==> config.mk <==
export PLATFORM = ihp-sg13g2
export DESIGN_NAME = pipeline_hazard_ctrl_flat
export DESIGN_NICKNAME = d
export VERILOG_FILES = /design/src/rtl/pipeline_hazard_ctrl_pkg.sv /design/src/rtl/pipeline_hazard_ctrl_if.sv /design/src/rtl/pipeline_hazard_ctrl_fwd_unit.sv /design/src/rtl/pipeline_hazard_ctrl.sv /design/src/flat_wrapper.sv
export SDC_FILE = /design/constraint.sdc
export NUM_CORES = 1
export LEC_CHECK = 0
export BUFFER_PORTS_ARGS = -buffer_cell sg13g2_buf_2
export CAP_MARGIN = 20
export CORE_UTILIZATION = 35
export DETAILED_ROUTE_END_ITERATION = 12
export PLACE_DENSITY = 0.56
export SKIP_CTS_REPAIR_TIMING = 1
export SLEW_MARGIN = 5
export SYNTH_ARGS = -nofsm -noshare
export SYNTH_HDL_FRONTEND = slang
export SYNTH_SLANG_ARGS = --single-unit
==> constraint.sdc <==
create_clock -name clk -period 2.6 [get_ports clk]
set_input_delay 0.26 -clock clk [delete_from_list [all_inputs] [get_ports clk]]
set_output_delay 0.26 -clock clk [all_outputs]
set_load 0.005 [all_outputs]
==> src/rtl/pipeline_hazard_ctrl_pkg.sv <==
// Shared constants for the pipeline hazard controller: FSM encodings,
// forwarding select codes and the active level of the pipeline-register flush.
package hazard_pkg;

    typedef logic [1:0] state_t;

    localparam state_t RUN      = 2'd0;
    localparam state_t MEM_WAIT = 2'd1;
    localparam state_t HALT     = 2'd2;

    localparam logic [1:0] FWD_RF  = 2'b00;
    localparam logic [1:0] FWD_WB  = 2'b01;
    localparam logic [1:0] FWD_MEM = 2'b10;

    localparam logic CLR_ACTIVE = 1'b0;

endpackage

==> src/rtl/pipeline_hazard_ctrl_if.sv <==
// Bundle between the core datapath and the hazard controller. The perf
// counter outputs exist only when HAZARD_PERF_CNT_EN is defined.
interface pipeline_hazard_ctrl_if #(
    parameter int REG_AW = 5,
    parameter int CNT_W  = 16
);
    // No valid/ready pair here: mem_busy is a level hold request from data
    // memory; while it is high the MEM stage must not advance.
    logic              en;
    logic [REG_AW-1:0] id_rs1;
    logic [REG_AW-1:0] id_rs2;
    logic              id_use_rs1;
    logic              id_use_rs2;
    logic [REG_AW-1:0] ex_rd;
    logic              ex_is_load;
    logic              ex_redirect;
    logic [REG_AW-1:0] mem_rd;
    logic [REG_AW-1:0] wb_rd;
    logic              mem_regwrite;
    logic              wb_regwrite;
    logic [REG_AW-1:0] ex_rs1;
    logic [REG_AW-1:0] ex_rs2;
    logic              mem_busy;
    logic              wb_halt;

    logic              pc_en;
    logic              en_vps1, en_vps2, en_vps3, en_vps4;
    logic              clear_vps1, clear_vps2, clear_vps3, clear_vps4;
    logic [1:0]        fwd_a;
    logic [1:0]        fwd_b;
    logic              halted;
    logic              timeout_err;
    logic [1:0]        state;
`ifdef HAZARD_PERF_CNT_EN
    logic [CNT_W-1:0]  perf_stall_cnt;
    logic [CNT_W-1:0]  perf_flush_cnt;
`endif

    modport master (
        output en, id_rs1, id_rs2, id_use_rs1, id_use_rs2, ex_rd, ex_is_load,
               ex_redirect, mem_rd, wb_rd, mem_regwrite, wb_regwrite,
               ex_rs1, ex_rs2, mem_busy, wb_halt,
        input  pc_en, en_vps1, en_vps2, en_vps3, en_vps4,
               clear_vps1, clear_vps2, clear_vps3, clear_vps4,
               fwd_a, fwd_b, halted, timeout_err, state
`ifdef HAZARD_PERF_CNT_EN
        , input perf_stall_cnt, perf_flush_cnt
`endif
    );

    modport slave (
        input  en, id_rs1, id_rs2, id_use_rs1, id_use_rs2, ex_rd, ex_is_load,
               ex_redirect, mem_rd, wb_rd, mem_regwrite, wb_regwrite,
               ex_rs1, ex_rs2, mem_busy, wb_halt,
        output pc_en, en_vps1, en_vps2, en_vps3, en_vps4,
               clear_vps1, clear_vps2, clear_vps3, clear_vps4,
               fwd_a, fwd_b, halted, timeout_err, state
`ifdef HAZARD_PERF_CNT_EN
        , output perf_stall_cnt, perf_flush_cnt
`endif
    );

endinterface

==> src/rtl/pipeline_hazard_ctrl_fwd_unit.sv <==
// EX operand forwarding compare for one source operand; MEM beats WB and
// x0 is never forwarded.
module fwd_unit
    import hazard_pkg::*;
#(
    parameter int REG_AW = 5
) (
    input  logic [REG_AW-1:0] rs,
    input  logic [REG_AW-1:0] mem_rd,
    input  logic              mem_regwrite,
    input  logic [REG_AW-1:0] wb_rd,
    input  logic              wb_regwrite,
    output logic [1:0]        sel
);

    always_comb begin
        sel = FWD_RF;
        if (mem_regwrite && (mem_rd != '0) && (mem_rd == rs)) begin
            sel = FWD_MEM;
        end else if (wb_regwrite && (wb_rd != '0) && (wb_rd == rs)) begin
            sel = FWD_WB;
        end
    end

endmodule

==> src/rtl/pipeline_hazard_ctrl.sv <==
// Stall/flush/forwarding controller for the 5-stage RV32 pipeline.
// Optional saturating perf counters are enabled by HAZARD_PERF_CNT_EN.
module pipeline_hazard_ctrl
    import hazard_pkg::*;
#(
    parameter int REG_AW  = 5,
    parameter int TIMEOUT = 255,
    parameter int CNT_W   = 16
) (
    input  logic                   clk,
    input  logic                   rst_n,
    pipeline_hazard_ctrl_if.slave  bus
);

    localparam logic [CNT_W:0] TIMEOUT_V = (CNT_W+1)'(TIMEOUT);

    state_t           state, state_n;
    logic [CNT_W-1:0] wait_cnt, wait_cnt_n;
    logic             timeout_err_q, timeout_err_n;
    logic [CNT_W:0]   cnt_inc;
    logic             load_use;
    logic             active;
    logic             pc_en_c;
    logic [3:0]       en_c;
    logic [3:0]       clr_c;
    logic [1:0]       fwd_a_raw, fwd_b_raw;

    assign active   = (state != HALT);
    assign load_use = bus.ex_is_load && (bus.ex_rd != '0) &&
                      ((bus.id_use_rs1 && (bus.id_rs1 == bus.ex_rd)) ||
                       (bus.id_use_rs2 && (bus.id_rs2 == bus.ex_rd)));
    assign cnt_inc  = {1'b0, wait_cnt} + 1'b1;

    // Bit 0 is the IF/ID register, bit 3 the MEM/WB register.
    always_comb begin
        pc_en_c = 1'b1;
        en_c    = 4'b1111;
        clr_c   = 4'b1111;
        if (!rst_n) begin
            pc_en_c = 1'b0;
            en_c    = 4'b0000;
            clr_c   = {4{CLR_ACTIVE}};
        end else if (!bus.en || !active) begin
            pc_en_c = 1'b0;
            en_c    = 4'b0000;
        end else if (bus.mem_busy) begin
            pc_en_c  = 1'b0;
            en_c     = 4'b1000;
            clr_c[3] = CLR_ACTIVE;
        end else if (bus.ex_redirect) begin
            clr_c[0] = CLR_ACTIVE;
            clr_c[1] = CLR_ACTIVE;
        end else if (load_use) begin
            pc_en_c  = 1'b0;
            en_c[0]  = 1'b0;
            clr_c[1] = CLR_ACTIVE;
        end
    end

    always_comb begin
        state_n       = state;
        wait_cnt_n    = wait_cnt;
        timeout_err_n = timeout_err_q;
        if (bus.en && active) begin
            if (bus.wb_halt) begin
                state_n = HALT;
            end else if (bus.mem_busy) begin
                wait_cnt_n = cnt_inc[CNT_W-1:0];
                if (cnt_inc >= TIMEOUT_V) begin
                    timeout_err_n = 1'b1;
                    state_n       = HALT;
                end else begin
                    state_n = MEM_WAIT;
                end
            end else begin
                state_n    = RUN;
                wait_cnt_n = '0;
            end
        end
    end

    always_ff @(posedge clk or negedge rst_n) begin
        if (!rst_n) begin
            state         <= RUN;
            wait_cnt      <= '0;
            timeout_err_q <= 1'b0;
        end else begin
            state         <= state_n;
            wait_cnt      <= wait_cnt_n;
            timeout_err_q <= timeout_err_n;
        end
    end

    fwd_unit #(.REG_AW(REG_AW)) u_fwd_a (
        .rs           (bus.ex_rs1),
        .mem_rd       (bus.mem_rd),
        .mem_regwrite (bus.mem_regwrite),
        .wb_rd        (bus.wb_rd),
        .wb_regwrite  (bus.wb_regwrite),
        .sel          (fwd_a_raw)
    );

    fwd_unit #(.REG_AW(REG_AW)) u_fwd_b (
        .rs           (bus.ex_rs2),
        .mem_rd       (bus.mem_rd),
        .mem_regwrite (bus.mem_regwrite),
        .wb_rd        (bus.wb_rd),
        .wb_regwrite  (bus.wb_regwrite),
        .sel          (fwd_b_raw)
    );

    assign bus.pc_en       = pc_en_c;
    assign bus.en_vps1     = en_c[0];
    assign bus.en_vps2     = en_c[1];
    assign bus.en_vps3     = en_c[2];
    assign bus.en_vps4     = en_c[3];
    assign bus.clear_vps1  = clr_c[0];
    assign bus.clear_vps2  = clr_c[1];
    assign bus.clear_vps3  = clr_c[2];
    assign bus.clear_vps4  = clr_c[3];
    assign bus.fwd_a       = rst_n ? fwd_a_raw : FWD_RF;
    assign bus.fwd_b       = rst_n ? fwd_b_raw : FWD_RF;
    assign bus.halted      = rst_n && !active;
    assign bus.timeout_err = timeout_err_q;
    assign bus.state       = state;

`ifdef HAZARD_PERF_CNT_EN
    logic [CNT_W-1:0] stall_cnt, flush_cnt;
    logic             stall_inc, flush_inc;

    assign stall_inc = bus.en && active && !pc_en_c;
    assign flush_inc = bus.en && active && !bus.mem_busy && bus.ex_redirect;

    always_ff @(posedge clk or negedge rst_n) begin
        if (!rst_n) begin
            stall_cnt <= '0;
            flush_cnt <= '0;
        end else begin
            if (stall_inc && (stall_cnt != '1)) stall_cnt <= stall_cnt + 1'b1;
            if (flush_inc && (flush_cnt != '1)) flush_cnt <= flush_cnt + 1'b1;
        end
    end

    assign bus.perf_stall_cnt = stall_cnt;
    assign bus.perf_flush_cnt = flush_cnt;
`endif

endmodule

==> src/flat_wrapper.sv <==
// flat-port wrapper written by rule: the top's interface ports become plain ports
module pipeline_hazard_ctrl_flat import hazard_pkg::*;
#(
    parameter int REG_AW  = 5,
    parameter int TIMEOUT = 255,
    parameter int CNT_W   = 16
)
  (clk, rst_n, bus_en, bus_id_rs1, bus_id_rs2, bus_id_use_rs1, bus_id_use_rs2, bus_ex_rd, bus_ex_is_load, bus_ex_redirect, bus_mem_rd, bus_wb_rd, bus_mem_regwrite, bus_wb_regwrite, bus_ex_rs1, bus_ex_rs2, bus_mem_busy, bus_wb_halt, bus_pc_en, bus_en_vps1, bus_en_vps2, bus_en_vps3, bus_en_vps4, bus_clear_vps1, bus_clear_vps2, bus_clear_vps3, bus_clear_vps4, bus_fwd_a, bus_fwd_b, bus_halted, bus_timeout_err, bus_state);
  pipeline_hazard_ctrl_if #(.REG_AW(REG_AW), .CNT_W(CNT_W)) bus_i ();
  input  logic clk;
  input  logic rst_n;
  input wire logic [$bits(bus_i.en)-1:0] bus_en;
  input wire logic [$bits(bus_i.id_rs1)-1:0] bus_id_rs1;
  input wire logic [$bits(bus_i.id_rs2)-1:0] bus_id_rs2;
  input wire logic [$bits(bus_i.id_use_rs1)-1:0] bus_id_use_rs1;
  input wire logic [$bits(bus_i.id_use_rs2)-1:0] bus_id_use_rs2;
  input wire logic [$bits(bus_i.ex_rd)-1:0] bus_ex_rd;
  input wire logic [$bits(bus_i.ex_is_load)-1:0] bus_ex_is_load;
  input wire logic [$bits(bus_i.ex_redirect)-1:0] bus_ex_redirect;
  input wire logic [$bits(bus_i.mem_rd)-1:0] bus_mem_rd;
  input wire logic [$bits(bus_i.wb_rd)-1:0] bus_wb_rd;
  input wire logic [$bits(bus_i.mem_regwrite)-1:0] bus_mem_regwrite;
  input wire logic [$bits(bus_i.wb_regwrite)-1:0] bus_wb_regwrite;
  input wire logic [$bits(bus_i.ex_rs1)-1:0] bus_ex_rs1;
  input wire logic [$bits(bus_i.ex_rs2)-1:0] bus_ex_rs2;
  input wire logic [$bits(bus_i.mem_busy)-1:0] bus_mem_busy;
  input wire logic [$bits(bus_i.wb_halt)-1:0] bus_wb_halt;
  output wire logic [$bits(bus_i.pc_en)-1:0] bus_pc_en;
  output wire logic [$bits(bus_i.en_vps1)-1:0] bus_en_vps1;
  output wire logic [$bits(bus_i.en_vps2)-1:0] bus_en_vps2;
  output wire logic [$bits(bus_i.en_vps3)-1:0] bus_en_vps3;
  output wire logic [$bits(bus_i.en_vps4)-1:0] bus_en_vps4;
  output wire logic [$bits(bus_i.clear_vps1)-1:0] bus_clear_vps1;
  output wire logic [$bits(bus_i.clear_vps2)-1:0] bus_clear_vps2;
  output wire logic [$bits(bus_i.clear_vps3)-1:0] bus_clear_vps3;
  output wire logic [$bits(bus_i.clear_vps4)-1:0] bus_clear_vps4;
  output wire logic [$bits(bus_i.fwd_a)-1:0] bus_fwd_a;
  output wire logic [$bits(bus_i.fwd_b)-1:0] bus_fwd_b;
  output wire logic [$bits(bus_i.halted)-1:0] bus_halted;
  output wire logic [$bits(bus_i.timeout_err)-1:0] bus_timeout_err;
  output wire logic [$bits(bus_i.state)-1:0] bus_state;
  assign bus_i.en = bus_en;
  assign bus_i.id_rs1 = bus_id_rs1;
  assign bus_i.id_rs2 = bus_id_rs2;
  assign bus_i.id_use_rs1 = bus_id_use_rs1;
  assign bus_i.id_use_rs2 = bus_id_use_rs2;
  assign bus_i.ex_rd = bus_ex_rd;
  assign bus_i.ex_is_load = bus_ex_is_load;
  assign bus_i.ex_redirect = bus_ex_redirect;
  assign bus_i.mem_rd = bus_mem_rd;
  assign bus_i.wb_rd = bus_wb_rd;
  assign bus_i.mem_regwrite = bus_mem_regwrite;
  assign bus_i.wb_regwrite = bus_wb_regwrite;
  assign bus_i.ex_rs1 = bus_ex_rs1;
  assign bus_i.ex_rs2 = bus_ex_rs2;
  assign bus_i.mem_busy = bus_mem_busy;
  assign bus_i.wb_halt = bus_wb_halt;
  assign bus_pc_en = bus_i.pc_en;
  assign bus_en_vps1 = bus_i.en_vps1;
  assign bus_en_vps2 = bus_i.en_vps2;
  assign bus_en_vps3 = bus_i.en_vps3;
  assign bus_en_vps4 = bus_i.en_vps4;
  assign bus_clear_vps1 = bus_i.clear_vps1;
  assign bus_clear_vps2 = bus_i.clear_vps2;
  assign bus_clear_vps3 = bus_i.clear_vps3;
  assign bus_clear_vps4 = bus_i.clear_vps4;
  assign bus_fwd_a = bus_i.fwd_a;
  assign bus_fwd_b = bus_i.fwd_b;
  assign bus_halted = bus_i.halted;
  assign bus_timeout_err = bus_i.timeout_err;
  assign bus_state = bus_i.state;
  pipeline_hazard_ctrl #(.REG_AW(REG_AW), .TIMEOUT(TIMEOUT), .CNT_W(CNT_W)) u_core (.clk(clk), .rst_n(rst_n), .bus(bus_i));
endmodule
==> results.md, run 1 <==
Placed design:
- Once placement finished, the instance area stood at 3210 um^2.
- Routability-driven placement finished with a final weighted congestion of between 0.5 and 0.6.
- Once placement completed, the tool counted placed cells totaling between 200 and 250.
- Input and output buffers added on the ports amount to between 60 and 70.
- The detailed-placement wirelength estimate is slightly above 5 mm.

STA:
- The clock skew is 5.851 ps.
- The number of max-slew violations in the final report is 0.
- The worst hold slack after final layout is ~280 ps.
- The number of max-fanout violations in the final report is 0.
- The total negative slack for setup checks is 0 ps.
- The final-report hold violation count is 0.
- Setup repair after global routing left no endpoint under its margin.
- The clock period could shrink to between 1000 and 1500 ps.
- In this run the tightest slew margin relative to its limit is 0.8749.
- At the pin with the least slew margin, the transition time is about 310 ps.
- Derived from the worst setup path, the maximum achievable clock frequency is between 700 and 800 MHz.
- Setup violations remaining at the end of the flow were counted as 0.
- Dividing the final minimum period by the clock period gives 0.5095.

Route:
- The pre-antenna-repair detailed-routing pass consisted of 4 iterations.
- The length of routed Metal4 wiring is between 70 and 80 um.
- The post-detailed-route wirelength per cell is approximately 24 um.
- Detailed routing placed a total of 2.635 mm of wire on Metal3.
- The detail route stage leaves a number of antenna-violating nets equal to 0.
- The overall routed net length is between 6 and 7 mm.
- The highest signal layer in the routed design is Metal4.
- The routed layout has between 1000 and 1500 vias.
- The post-route Metal2 wirelength is roughly 3.5 mm.
- The detail-routed via count per cell is roughly 6.
- The first-iteration detailed-routing DRC count is 76.
- The remaining routing DRC violations is 0.

Layout:
- The number of diodes added for antenna fixing is 0.
- The filler cells instantiated in the layout total roughly 470.
- After the last flow step, the layout net total stands at around 300.
- After the flow finishes, the layout carries non-filler instances totaling 254.
- From synthesis to final layout, the design area changed by 23.27%.
- The final non-filler cell area is 3288 um^2.
- The fraction of final layout cells with drive strength greater than 1 is 0.2795.
- The most common cell after layout, fill and taps aside is sg13g2_buf_2.
- In the layout the commonest cells are sg13g2_buf_2 (62), sg13g2_xor2_1 (22), sg13g2_o21ai_1 (21), sg13g2_dfrbpq_1 (19).

Die:
- The tap cell instance count is 0.
- The x dimension of the die is 122.3 um.
- The I/O pin total is 63.
- For this configuration, the core starts out at a cell density of 0.3692.
- The die span in y is ~120 um.
- After floorplanning, the core was sized to cover roughly 7200 um^2.
- The floorplan has 22 rows.
- The die area is around 15000 um^2.

Outcome:
- The flow ran to the end, and the final reports show no timing, DRC or antenna violations.

Min path:
- The worst min-delay path category is flip-flop to flip-flop.
- The start point of the worst hold path is u_core.bus.timeout_err$_DFFE_PN0P_.
- The depth of the worst hold-timing path is 2.
- For hold timing, the worst endpoint is u_core.bus.timeout_err$_DFFE_PN0P_.

Run:
- The tool flagged a number of max-cap violations equal to 0.

Synth:
- When the netlist entered floorplanning its net count stood at approximately 230.
- The share of the yosys chip area belonging to registers is 0.3490.
- Synthesis handed over a netlist of roughly 190 instances.
- The dominant cell type by area after synthesis is sg13g2_dfrbpq_1.
- The synthesized flop and latch total is 19.
- The synthesis warning total is 1.
- By area the synthesized netlist is led by sg13g2_dfrbpq_1 (35%), sg13g2_xor2_1 (12%), sg13g2_o21ai_1 (7.1%).
- The fraction of synthesized cell area taken by the top area cell type is 0.3490.
- The netlist area before placement is about 2700 um^2.
- The number of different library cells used by synthesis comes to 28.
- Each instance of the synthesized netlist takes up on average 14.19 um^2.
- In the synthesized netlist the dominant register cell turns out to be sg13g2_dfrbpq_1.

Power:
- VDD sags by at most 1.499 mV.
- For this design the ratio of total power to cell area is 187.2 nW/um^2.
- The sum of internal, switching and leakage power is 0.6155 mW.
- Summed over all cells, the static leakage comes to 256.0 nW.

Clocking:
- The maximum number of buffers from clock root to sink is 2.
- The later pin in the worst-skew pair is clocked with a latency of 190 ps.
- Clock tree synthesis found a total of 19 sinks.
- The clock tree root buffer cell is sg13g2_buf_4.
- After clock tree synthesis, the clock-pin slew on the worst setup and hold paths is roughly 40 ps.
- The TritonCTS clock tree is built.
- The number of clock buffers inserted by TritonCTS is 5.
- The maximum level of the CTS H-tree is 2.

Worst setup path:
- The setup path with the least slack is of type primary input to output pin.
- In this run the register-to-register setup slack is 1340 ps.
- The logic depth of the worst register-to-register path is 6.
- The startpoint type of the worst setup path is a primary input.
- STA classifies the critical path endpoint as an output pin.
- Along the worst path, the maximum fanout reaches 3.
- Data arrives at the worst endpoint at 1060 ps.
- The required time at the worst-slack endpoint is 2340 ps.
- The launch point of the worst reg-to-reg path is u_core.bus.state[0]$_DFFE_PN0P_.
- The end of the worst register-to-register path is u_core.wait_cnt[15]$_DFFE_PN0P_.

GRT:
- The via count of the first global-routing pass is about 1600.
- The aggregate global routing overflow is 0.
- Entering global routing, the biggest net connects 9 pins.
- The aggregate global-route resource usage is 0.05881.
- The first global-routing pass estimated slightly below 10 mm of wire.
- The initial antenna violation count is 0.
[synth_stat cells, types with 3 or more instances]
master,count
sg13g2_nand2_1,16
sg13g2_nor4_1,9
sg13g2_a21o_1,6
sg13g2_buf_2,3
sg13g2_nand4_1,3
sg13g2_nor2_1,8
sg13g2_o21ai_1,21
sg13g2_or4_1,5
sg13g2_buf_1,6
sg13g2_xor2_1,22
sg13g2_dfrbpq_1,19
sg13g2_inv_1,8
sg13g2_nand2b_1,3
sg13g2_xnor2_1,8
sg13g2_nor3_1,7
sg13g2_nand3_1,16
sg13g2_and2_1,5
sg13g2_a21oi_1,9
[through the flow]
stage	util	setup slack [ps]
finish	0.4550	1275
global route	0.4550	1187
CTS	0.4550	1270
detailed placement	0.4442	1269
global placement	0.4442	1241
floorplan	-	1470
[final cells by class]
class / instances / area (um^2) / share of cell area
multi-input cells: 151 / 1615 / 0.4912
flip-flops and latches: 19 / 930.8 / 0.2831
repair buffers: 69 / 613.3 / 0.1865
clock buffers: 5 / 72.58 / 0.02208
inverters: 9 / 50.80 / 0.01545
clock inverters: 1 / 5.443 / 0.001656
[registers in the layout, indices dropped and copies added, names as in the netlist]
register	cells
u_core.wait_cnt	16
u_core.bus.timeout_err	1
u_core.bus.state	2
[critical path: stages]
cell            delay [ps]
sg13g2_buf_2            80
sg13g2_or4_1           200
sg13g2_o21ai_1         130
sg13g2_nor4_1          100
sg13g2_nor4_1          170
sg13g2_buf_2           120
[routing by layer]
layer,vias up,global-route usage
Metal5,-,0
Metal4,0,0
Metal3,22,0.09607
Metal2,661,0.1446
Metal1,811,-
[power breakdown]
part	total [mW]	internal, mW	switching [mW]
clock network	0.140	0.0718	0.0675
logic	0.0790	0.0417	0.0373
registers	0.397	0.393	0.00373
[logic make-up (layout without fill, tap and decap cells)]
group                     after synthesis  count (layout)  share of synthesized area
xor gates and xnor gates               30              30                     0.1633
AOI/OAI and AO/OA                      38              38                     0.1388
muxes                                   1               1                   0.006803
buffers and inverters                  18              84                    0.04558
DFF                                    19              19                     0.3490
and+or+nand+nor                        82              82                     0.2966
[worst max-delay path by stage]
stage	cells after the start	slack (ps)	start	endpoint
after floorplan	6	1470	bus_ex_rd[2]	bus_pc_en
after global placement	7	1240	bus_mem_busy	u_core.wait_cnt[12]$_DFFE_PN0P_
after detailed placement	6	1270	bus_mem_rd[0]	bus_fwd_a[0]
after CTS	6	1270	bus_mem_rd[0]	bus_fwd_a[0]
after global routing	5	1190	u_core.bus.state[0]$_DFFE_PN0P_	bus_pc_en
final	6	1280	bus_mem_rd[3]	bus_fwd_a[0]
Power figures use the tool's default switching activity.
==> inputs of run 2 (changes only) <==
--- a/config.mk
+++ b/config.mk
@@ -9,7 +9,7 @@
 export CAP_MARGIN = 20
 export CORE_UTILIZATION = 35
 export DETAILED_ROUTE_END_ITERATION = 12
-export PLACE_DENSITY = 0.56
+export PLACE_DENSITY = 0.58
 export SKIP_CTS_REPAIR_TIMING = 1
 export SLEW_MARGIN = 5
 export SYNTH_ARGS = -nofsm -noshare
==> constraint.sdc (replaced) <==
create_clock -name clk -period 1.2 [get_ports clk]
set_input_delay 0.12 -clock clk [delete_from_list [all_inputs] [get_ports clk]]
set_output_delay 0.12 -clock clk [all_outputs]
set_load 0.005 [all_outputs]
==> run 2 against run 1 <==
  * Clock power rose by 110%
  * Sequential share of layout area fell by 0.67 points
  * Clock skew fell by 1.0 ps
  * Setup slack got worse by 1200 ps
  * Wire length fell by 0.15%
  * Cell area rose by 2.4%
  * Register-to-register slack got worse by 1300 ps
  * Critical path depth fell by 1
  * First-iteration DRC count rose by 20%
  * Die area did not move
  * Hold slack got worse by 67 ps
  * Sequential power rose by 120%
  * Critical endpoint is now u_core.wait_cnt[15]$_DFFE_PN0P_
  * Largest power group unchanged
  * Highest routed layer unchanged
==> results.md, run 2 (synthesized netlist as in run 1, its figures left out) <==
Clocking:
- The clock tree root buffer cell is sg13g2_buf_4.
- The TritonCTS clock tree is built.
- Clock tree synthesis found a total of 19 sinks.
- The clock insertion delay at the later pin of the skew report is roughly 190 ps.
- The maximum number of buffers from clock root to sink is 2.
- Clock-pin slew was measured on the worst setup and hold paths at 40 ps.
- The clock tree synthesis step divided the H-tree into 2 levels.
- Buffers inserted during clock tree synthesis total 5.

Layout:
- The most common cell after layout, fill and taps aside is sg13g2_buf_2.
- Of the cells placed in the final design, the portion with a size suffix greater than 1 is 0.2890.
- The number of nets in the final layout is 310.
- The register ranked first by flip-flop count is u_core.wait_cnt.
- The register with the most flip-flops in the layout has 16 of them.
- The top cell types in the final layout, fill and taps aside, are sg13g2_buf_2 (66), sg13g2_xor2_1 (22), sg13g2_o21ai_1 (21), sg13g2_dfrbpq_1 (19).
- 0 antenna diodes ended up in the layout.
- Compared with the post-synthesis result, the final layout area differs by 26.26%.

Route:
- Wire segments on Metal4 add up to approximately 50 um in the final route.
- In this run the top signal layer used is Metal4.
- The routed layout has roughly 1500 vias.
- After the first detailed-routing iteration, the DRC count stood at 91.
- The detail-routed via count per cell is around 5.8.
- Detailed routing placed a total of 2.796 mm of wire on Metal3.
- Dividing the detail-routed wire length by the instance count gives 23.48 um.
- The post-route antenna net violation count is 0.
- The number of search-and-repair iterations in the first detailed-routing pass is 4.
- The remaining routing DRC violations is 0.
- The overall routed net length is roughly 6.2 mm.
- For this block, wires on Metal2 add up to 3.331 mm.

STA:
- The slew of the pin with the lowest slew margin is 266.5 ps.
- The maximum achievable frequency is about 900 MHz.
- Setup repair after global routing left no endpoint under its margin.
- The period utilization is 0.9279.
- The worst-case headroom to the max-slew limit is 0.8937.
- The number of setup violations in the final report is 0.
- The number of max-fanout violations in the final report is 0.
- The clock arrives with just under 5 ps of skew.
- The clock period could shrink to ~1100 ps.
- The final-report hold violation count was 0.
- The total negative slack for setup checks is 0 ps.
- The number of max-slew violations in the final report is 0.

Run:
- The tool flagged a number of max-cap violations equal to 0.

Worst setup path:
- STA classifies the critical path startpoint as a flip-flop.
- The arrival time of the worst setup path is between 1000 and 1500 ps.
- The sort of element at the end of the critical path is a flip-flop.
- The buffers plus inverters on the worst setup path is 0.
- The cell with the largest stage delay on the worst path is sg13g2_dfrbpq_1.
- The critical path's top delay family is simple AND/OR/NAND/NOR gates.
- On the worst path, the slowest cell contributes a delay of 230 ps.
- The class of the most critical setup path is flip-flop to flip-flop.
- Of all nets on the critical path, the largest fanout is 5.
- The required time at the worst-slack endpoint is about 1300 ps.
- The critical path goes through and4_1, and4_2, nand3_1, mux2_1, a21o_1.

Placed design:
- At the end of routability-driven placement, the weighted congestion stood at 0.5724.
- The number of buffers inserted by port buffering is 62.
- The detailed-placement wirelength estimate is 5.107 mm.

Outcome:
- The flow ran to the end, and the final reports show no timing, DRC or antenna violations.

Die:
- In this run the horizontal extent of the chip is 122.3 um.
- The I/O pin total is between 60 and 70.
- The die area is 14960 um^2.
- The initial core utilization is 0.3692.
- After floorplanning, the core was divided into 22 placement rows.
- The tap cell instance count is 0.
- The placeable core region is 7225 um^2.
- The die span in y is roughly 120 um.

GRT:
- The via count of the first global-routing pass came to between 1500 and 2000.
- The aggregate global-route resource usage is 0.05853.
- For this run the aggregate overflow at the end of global routing stands at 0.
- The first global-routing pass estimated between 9 and 10 mm of wire.
- The largest net degree at the start of global routing is 9.
- The initial antenna violation count is 0.

Power:
- The analysis attributes to cell leakage a power of 252.6 nW.
- The worst IR drop on VDD is ~3.4 mV.
- The completed layout was analyzed and its total power is 1.335 mW.
- The power per cell area is about 400 nW/um^2.

Min path:
- The min-delay analysis places its worst path in the category primary input to flip-flop.
run 2: cell types whose count changed in the layout (fill, tap and decap cells not counted), sizes merged:
cell | previous run | this run
buf | 74 | 83
run 2: through the flow:
step                area [um^2]  std cells  setup slack (ps)  hold slack [ps]    util
floorplan                  2667        188             115.2            217.0       -
global placement           3282        257             130.9            273.5  0.4543
detailed placement         3282        257             119.2            274.6  0.4543
CTS                        3360        263             81.30            200.8  0.4651
global route               3368        263             13.50            230.7  0.4661
finish                     3368        263             86.56            211.8  0.4661
run 2: final cells by class:
cell class | count | area, um^2
Clock buffer | 5 | 72.58
Clock inverter | 1 | 5.443
Fill cell | 467 | 3857
Inverter | 9 | 50.80
Multi-Input combinational cell | 151 | 1622
Sequential cell | 19 | 930.8
Timing Repair Buffer | 78 | 685.8
run 2: final timing paths:
check	depth (start not counted)	from	slack [ps]	endpoint
max	5	u_core.wait_cnt[12]$_DFFE_PN0P_	90	u_core.wait_cnt[15]$_DFFE_PN0P_
min	3	bus_wb_halt	210	u_core.bus.state[1]$_DFFE_PN0P_
max reg2reg	5	u_core.wait_cnt[12]$_DFFE_PN0P_	90	u_core.wait_cnt[15]$_DFFE_PN0P_
min reg2reg	2	u_core.bus.timeout_err$_DFFE_PN0P_	280	u_core.bus.timeout_err$_DFFE_PN0P_
max in group asynchronous	3	rst_n	660	u_core.bus.state[1]$_DFFE_PN0P_
min in group asynchronous	2	rst_n	290	u_core.wait_cnt[5]$_DFFE_PN0P_
run 2: worst min-delay path, cell delays in order:
cell and delay, ps:
sg13g2_buf_2 60, sg13g2_nor3_1 80, sg13g2_a22oi_1 70
run 2: report_power, final:
part,total [mW],internal [mW],switching (mW)
sequential,0.855,0.852,0.00320
combinational,0.181,0.0935,0.0874
clock,0.299,0.156,0.143
run 2: layer usage:
metal | up-vias | global-route usage
Metal1 | 829 | -
Metal2 | 685 | 0.1386
Metal3 | 10 | 0.09978
Metal4 | 0 | 0
Metal5 | - | 0
==> inputs of run 3 (changes only) <==
--- a/config.mk
+++ b/config.mk
@@ -5,11 +5,13 @@
 export SDC_FILE = /design/constraint.sdc
 export NUM_CORES = 1
 export LEC_CHECK = 0
+export ABC_AREA = 1
 export BUFFER_PORTS_ARGS = -buffer_cell sg13g2_buf_2
 export CAP_MARGIN = 20
-export CORE_UTILIZATION = 35
+export CORE_UTILIZATION = 30
 export DETAILED_ROUTE_END_ITERATION = 12
-export PLACE_DENSITY = 0.58
+export PLACE_DENSITY = 0.51
+export SETUP_SLACK_MARGIN = 0.2
 export SKIP_CTS_REPAIR_TIMING = 1
 export SLEW_MARGIN = 5
 export SYNTH_ARGS = -nofsm -noshare
==> run 3 against run 2 <==
  * The flow now finishes with violations (setup timing)
  * Sequential share of layout area down 2.9 points
  * Wire length up 6.9%
  * Combinational power up 40%
  * Largest cell class unchanged
  * Critical path depth up 6
  * Highest routed layer unchanged
  * Non-clock buffer count up 33
  * Largest power group unchanged
==> results.md, run 3 <==
Route:
- The post-detailed-route wirelength per cell is 20.57 um.
- Wires add up to roughly 6.6 mm.
- The remaining routing DRC violations is 0.
- The first-iteration detailed-routing DRC count is 64.
- The count of nets left with antenna violations once routing finished came out at 0.
- The detail-routed via count per cell is around 5.0.
- Detailed routing placed a total of roughly 42 um of wire on Metal4.
- The post-route Metal2 wirelength is approximately 3.8 mm.
- The Metal3 wirelength from detailed routing is 2.757 mm.
- For this run, the detailed router's first-pass iteration total came to 4.
- The via count is between 1500 and 2000.

STA:
- The number of max-fanout violations in the final report is 0.
- The period utilization is 1.100.
- Setup repair after global routing could not meet its margin everywhere.
- The number of max-slew violations in the final report came to 0.
- For the finished layout, the period the worst path requires is between 1000 and 1500 ps.
- The worst hold slack after final layout is between 100 and 150 ps.
- Setup violations remaining at the end of the flow were counted as 4.
- The worst-case headroom to the max-slew limit is 0.9092.
- The final-report hold violation count is 0.
- On the final layout, the worst clock skew is 3.172 ps.
- The maximum achievable frequency is approximately 760 MHz.
- The final worst setup slack is -120.3 ps.
- At the pin with the least slew margin, the transition time is 227.7 ps.

Synth:
- Measured against the total synthesized area, the mux share comes to 0.
- The synthesized flop and latch total is 19.
- Sorting the synthesized cells by area gives the leading types as sg13g2_dfrbpq_1 (35%), sg13g2_xnor2_1 (7.6%), sg13g2_nor2_1 (7.3%).
- In the synthesized netlist the dominant register cell turns out to be sg13g2_dfrbpq_1.
- The average instance in the mapped netlist occupies about 13 um^2.
- Of the post-synthesis cell area, the dominant cell type holds 0.3485.
- The synthesized-area fraction occupied by ao, oa, aoi and oai cells is 0.1236.
- The share of the Yosys chip area taken by registers is 0.3485.
- The area share of and/or/nand/nor cells after synthesis is 0.3281.
- The gate count after technology mapping is approximately 210.
- The post-synthesis share of cell area spent on xor and xnor gates is 0.1359.
- After synthesis, the largest family of logic cells by area is simple AND/OR/NAND/NOR gates.
- Of all cell types, the one taking the most synthesized area is sg13g2_dfrbpq_1.
- The mapped netlist covers between 2000 and 3000 um^2.
- In this run, distinct cell masters in the synthesized netlist total 26.
- The synthesis warning total is 1.
- In the post-synthesis netlist, the cell with the most instances is sg13g2_nor2_1.
- The number of nets handed over by synthesis was roughly 250.
- The commonest cells after synthesis are sg13g2_nor2_1 (27), sg13g2_inv_1 (26), sg13g2_nand2_1 (20), sg13g2_dfrbpq_1 (19), sg13g2_o21ai_1 (19).

Die:
- Measured along the x axis, the die boundary spans between 100 and 150 um.
- The I/O pin total is between 60 and 70.
- The die span in y is roughly 130 um.
- The die area is around 17000 um^2.
- Across the placement rows, the number of tap cells is 0.
- The floorplan has 24 rows.
- The region available for standard cell placement spans around 8500 um^2.
- For this configuration, the core starts out at a cell density of 0.3129.

Layout:
- The non-filler instance count after layout is roughly 320.
- The final layout contains 367 nets.
- In the layout the commonest cells are sg13g2_buf_2 (70), sg13g2_buf_1 (40), sg13g2_inv_1 (23), sg13g2_o21ai_1 (19).
- 0 antenna diodes ended up in the layout.
- The register with the most flip-flops in the layout has 16 of them.
- The area added between synthesis and finish is 41.92%.
- The fraction of final layout cells with drive strength greater than 1 is 0.3489.
- The most common cell after layout, fill and taps aside is sg13g2_buf_2.
- Fill cells in the final layout number roughly 570.
- The register ranked first by flip-flop count is u_core.wait_cnt.
- After routing the design area is ~3800 um^2.

GRT:
- The first global-routing pass estimated just under 10 mm of wire.
- The initial antenna violation count is 0.
- The via count of the first global-routing pass is 1658.
- The aggregate global routing overflow is 0.
- For this run, the total global-route usage over all layers was measured as 0.05277.
- Entering global routing, the biggest net connects 9 pins.

Clocking:
- Counting every sink on the clock net gives 19.
- The maximum level of the CTS H-tree is 2.
- TritonCTS built the clock tree.
- The number of clock buffers inserted by TritonCTS is 5.
- The root buffer cell chosen for the clock tree is sg13g2_buf_4.
- Counting along the longest clock path gives a buffer depth of 2.
- The clock insertion delay at the later pin of the skew report is ~190 ps.
- After clock tree synthesis, the clock-pin slew on the worst setup and hold paths is 40 ps.

Power:
- In this run the static leakage power is 309.4 nW.
- The power per cell area is around 390 nW/um^2.
- Across the VDD grid, the largest voltage drop is ~4.7 mV.

Run:
- The max-cap check violation count is 0.

Placed design:
- In this run the tool buffered the top-level ports with just over 60 buffer cells.
- After detailed placement, the total cell area comes to approximately 3400 um^2.
- The total instance count after detailed placement is 296.
- The weighted congestion at the end of routability-driven global placement is 0.4674.
- The worst setup slack after placement is -67.43 ps.
- The detailed-placement wirelength estimate is 5.377 mm.

Worst setup path:
- STA classifies the critical path endpoint as a flip-flop.
- In this run the worst path has a maximum fanout of 3.
- Data on the critical path is required at its endpoint by roughly 1300 ps.
- The worst setup path is launched from a flip-flop.
- The class of the most critical setup path is flip-flop to flip-flop.
- The arrival time of the worst setup path is 1400 ps.
- The setup slack on the worst flop-to-flop path is -120 ps.

Min path:
- The path class of the tightest hold or removal check is primary input to flip-flop.

Outcome:
- The checks that failed: setup timing.
- The flow ran to the end, but the final reports show violations.
-- run 3: area by class of cell --
class	count	area, um^2	share of cell area
Multi-Input combinational cell	158	1660	0.4380
Sequential cell	19	936.2	0.2470
Clock buffer	6	79.83	0.02106
Inverter	26	152.4	0.04021
Clock inverter	1	5.443	0.001436
Timing Repair Buffer	111	956.2	0.2523
-- run 3: where the power goes --
| group | switching [mW] | internal (mW) |
|---|---|---|
| Combinational | 0.127 | 0.126 |
| Clock | 0.145 | 0.165 |
| Sequential | 0.0141 | 0.887 |
-- run 3: per-stage QoR --
step / setup TNS, ps / power, mW / util
2_1_floorplan: -212.2 / 1.020 / -
3_3_place_gp: -159.6 / 1.150 / 0.4024
3_5_place_dp: -205.4 / 1.150 / 0.4024
4_1_cts: -460.8 / 1.466 / 0.4124
5_1_grt: -1182 / 1.537 / 0.4441
6_report: -359.5 / 1.464 / 0.4441
-- run 3: final timing paths --
kind	endpoint	start	depth (start not counted)
worst max-delay path	u_core.bus.timeout_err$_DFFE_PN0P_	u_core.wait_cnt[0]$_DFFE_PN0P_	11
worst min-delay path	u_core.bus.state[1]$_DFFE_PN0P_	bus_en	3
worst min register to register	u_core.wait_cnt[10]$_DFFE_PN0P_	u_core.wait_cnt[10]$_DFFE_PN0P_	2
worst max register to register	u_core.bus.timeout_err$_DFFE_PN0P_	u_core.wait_cnt[0]$_DFFE_PN0P_	11
min in group asynchronous	u_core.wait_cnt[13]$_DFFE_PN0P_	rst_n	2
max in group asynchronous	u_core.wait_cnt[5]$_DFFE_PN0P_	rst_n	2
-- run 3: kinds of logic after synthesis --
kind of cell / count (synthesis)
xor gates and xnor gates: 25
buffers and inverters: 30
and+or+nand+nor: 99
DFF: 19
AOI/OAI and AO/OA: 34
-- run 3: worst max-delay path, stage by stage (launching register included) --
cell,delay [ps]
sg13g2_dfrbpq_2,190
sg13g2_nand2_2,60
sg13g2_nor3_2,110
sg13g2_buf_2,110
sg13g2_nand3_1,140
sg13g2_xnor2_1,150
sg13g2_nor2_1,80
sg13g2_nand2_1,70
sg13g2_nor2_2,50
sg13g2_nand3_1,130
sg13g2_nand3_1,80
sg13g2_nand2b_2,40
-- run 3: per-layer routing --
layer	vias to the layer above	part of all wire	GRT usage
Metal4	0	0.0064	0
Metal2	681	0.58	0.1335
Metal3	8	0.42	0.08332
Metal5	-	0	0
Metal1	924	-	-
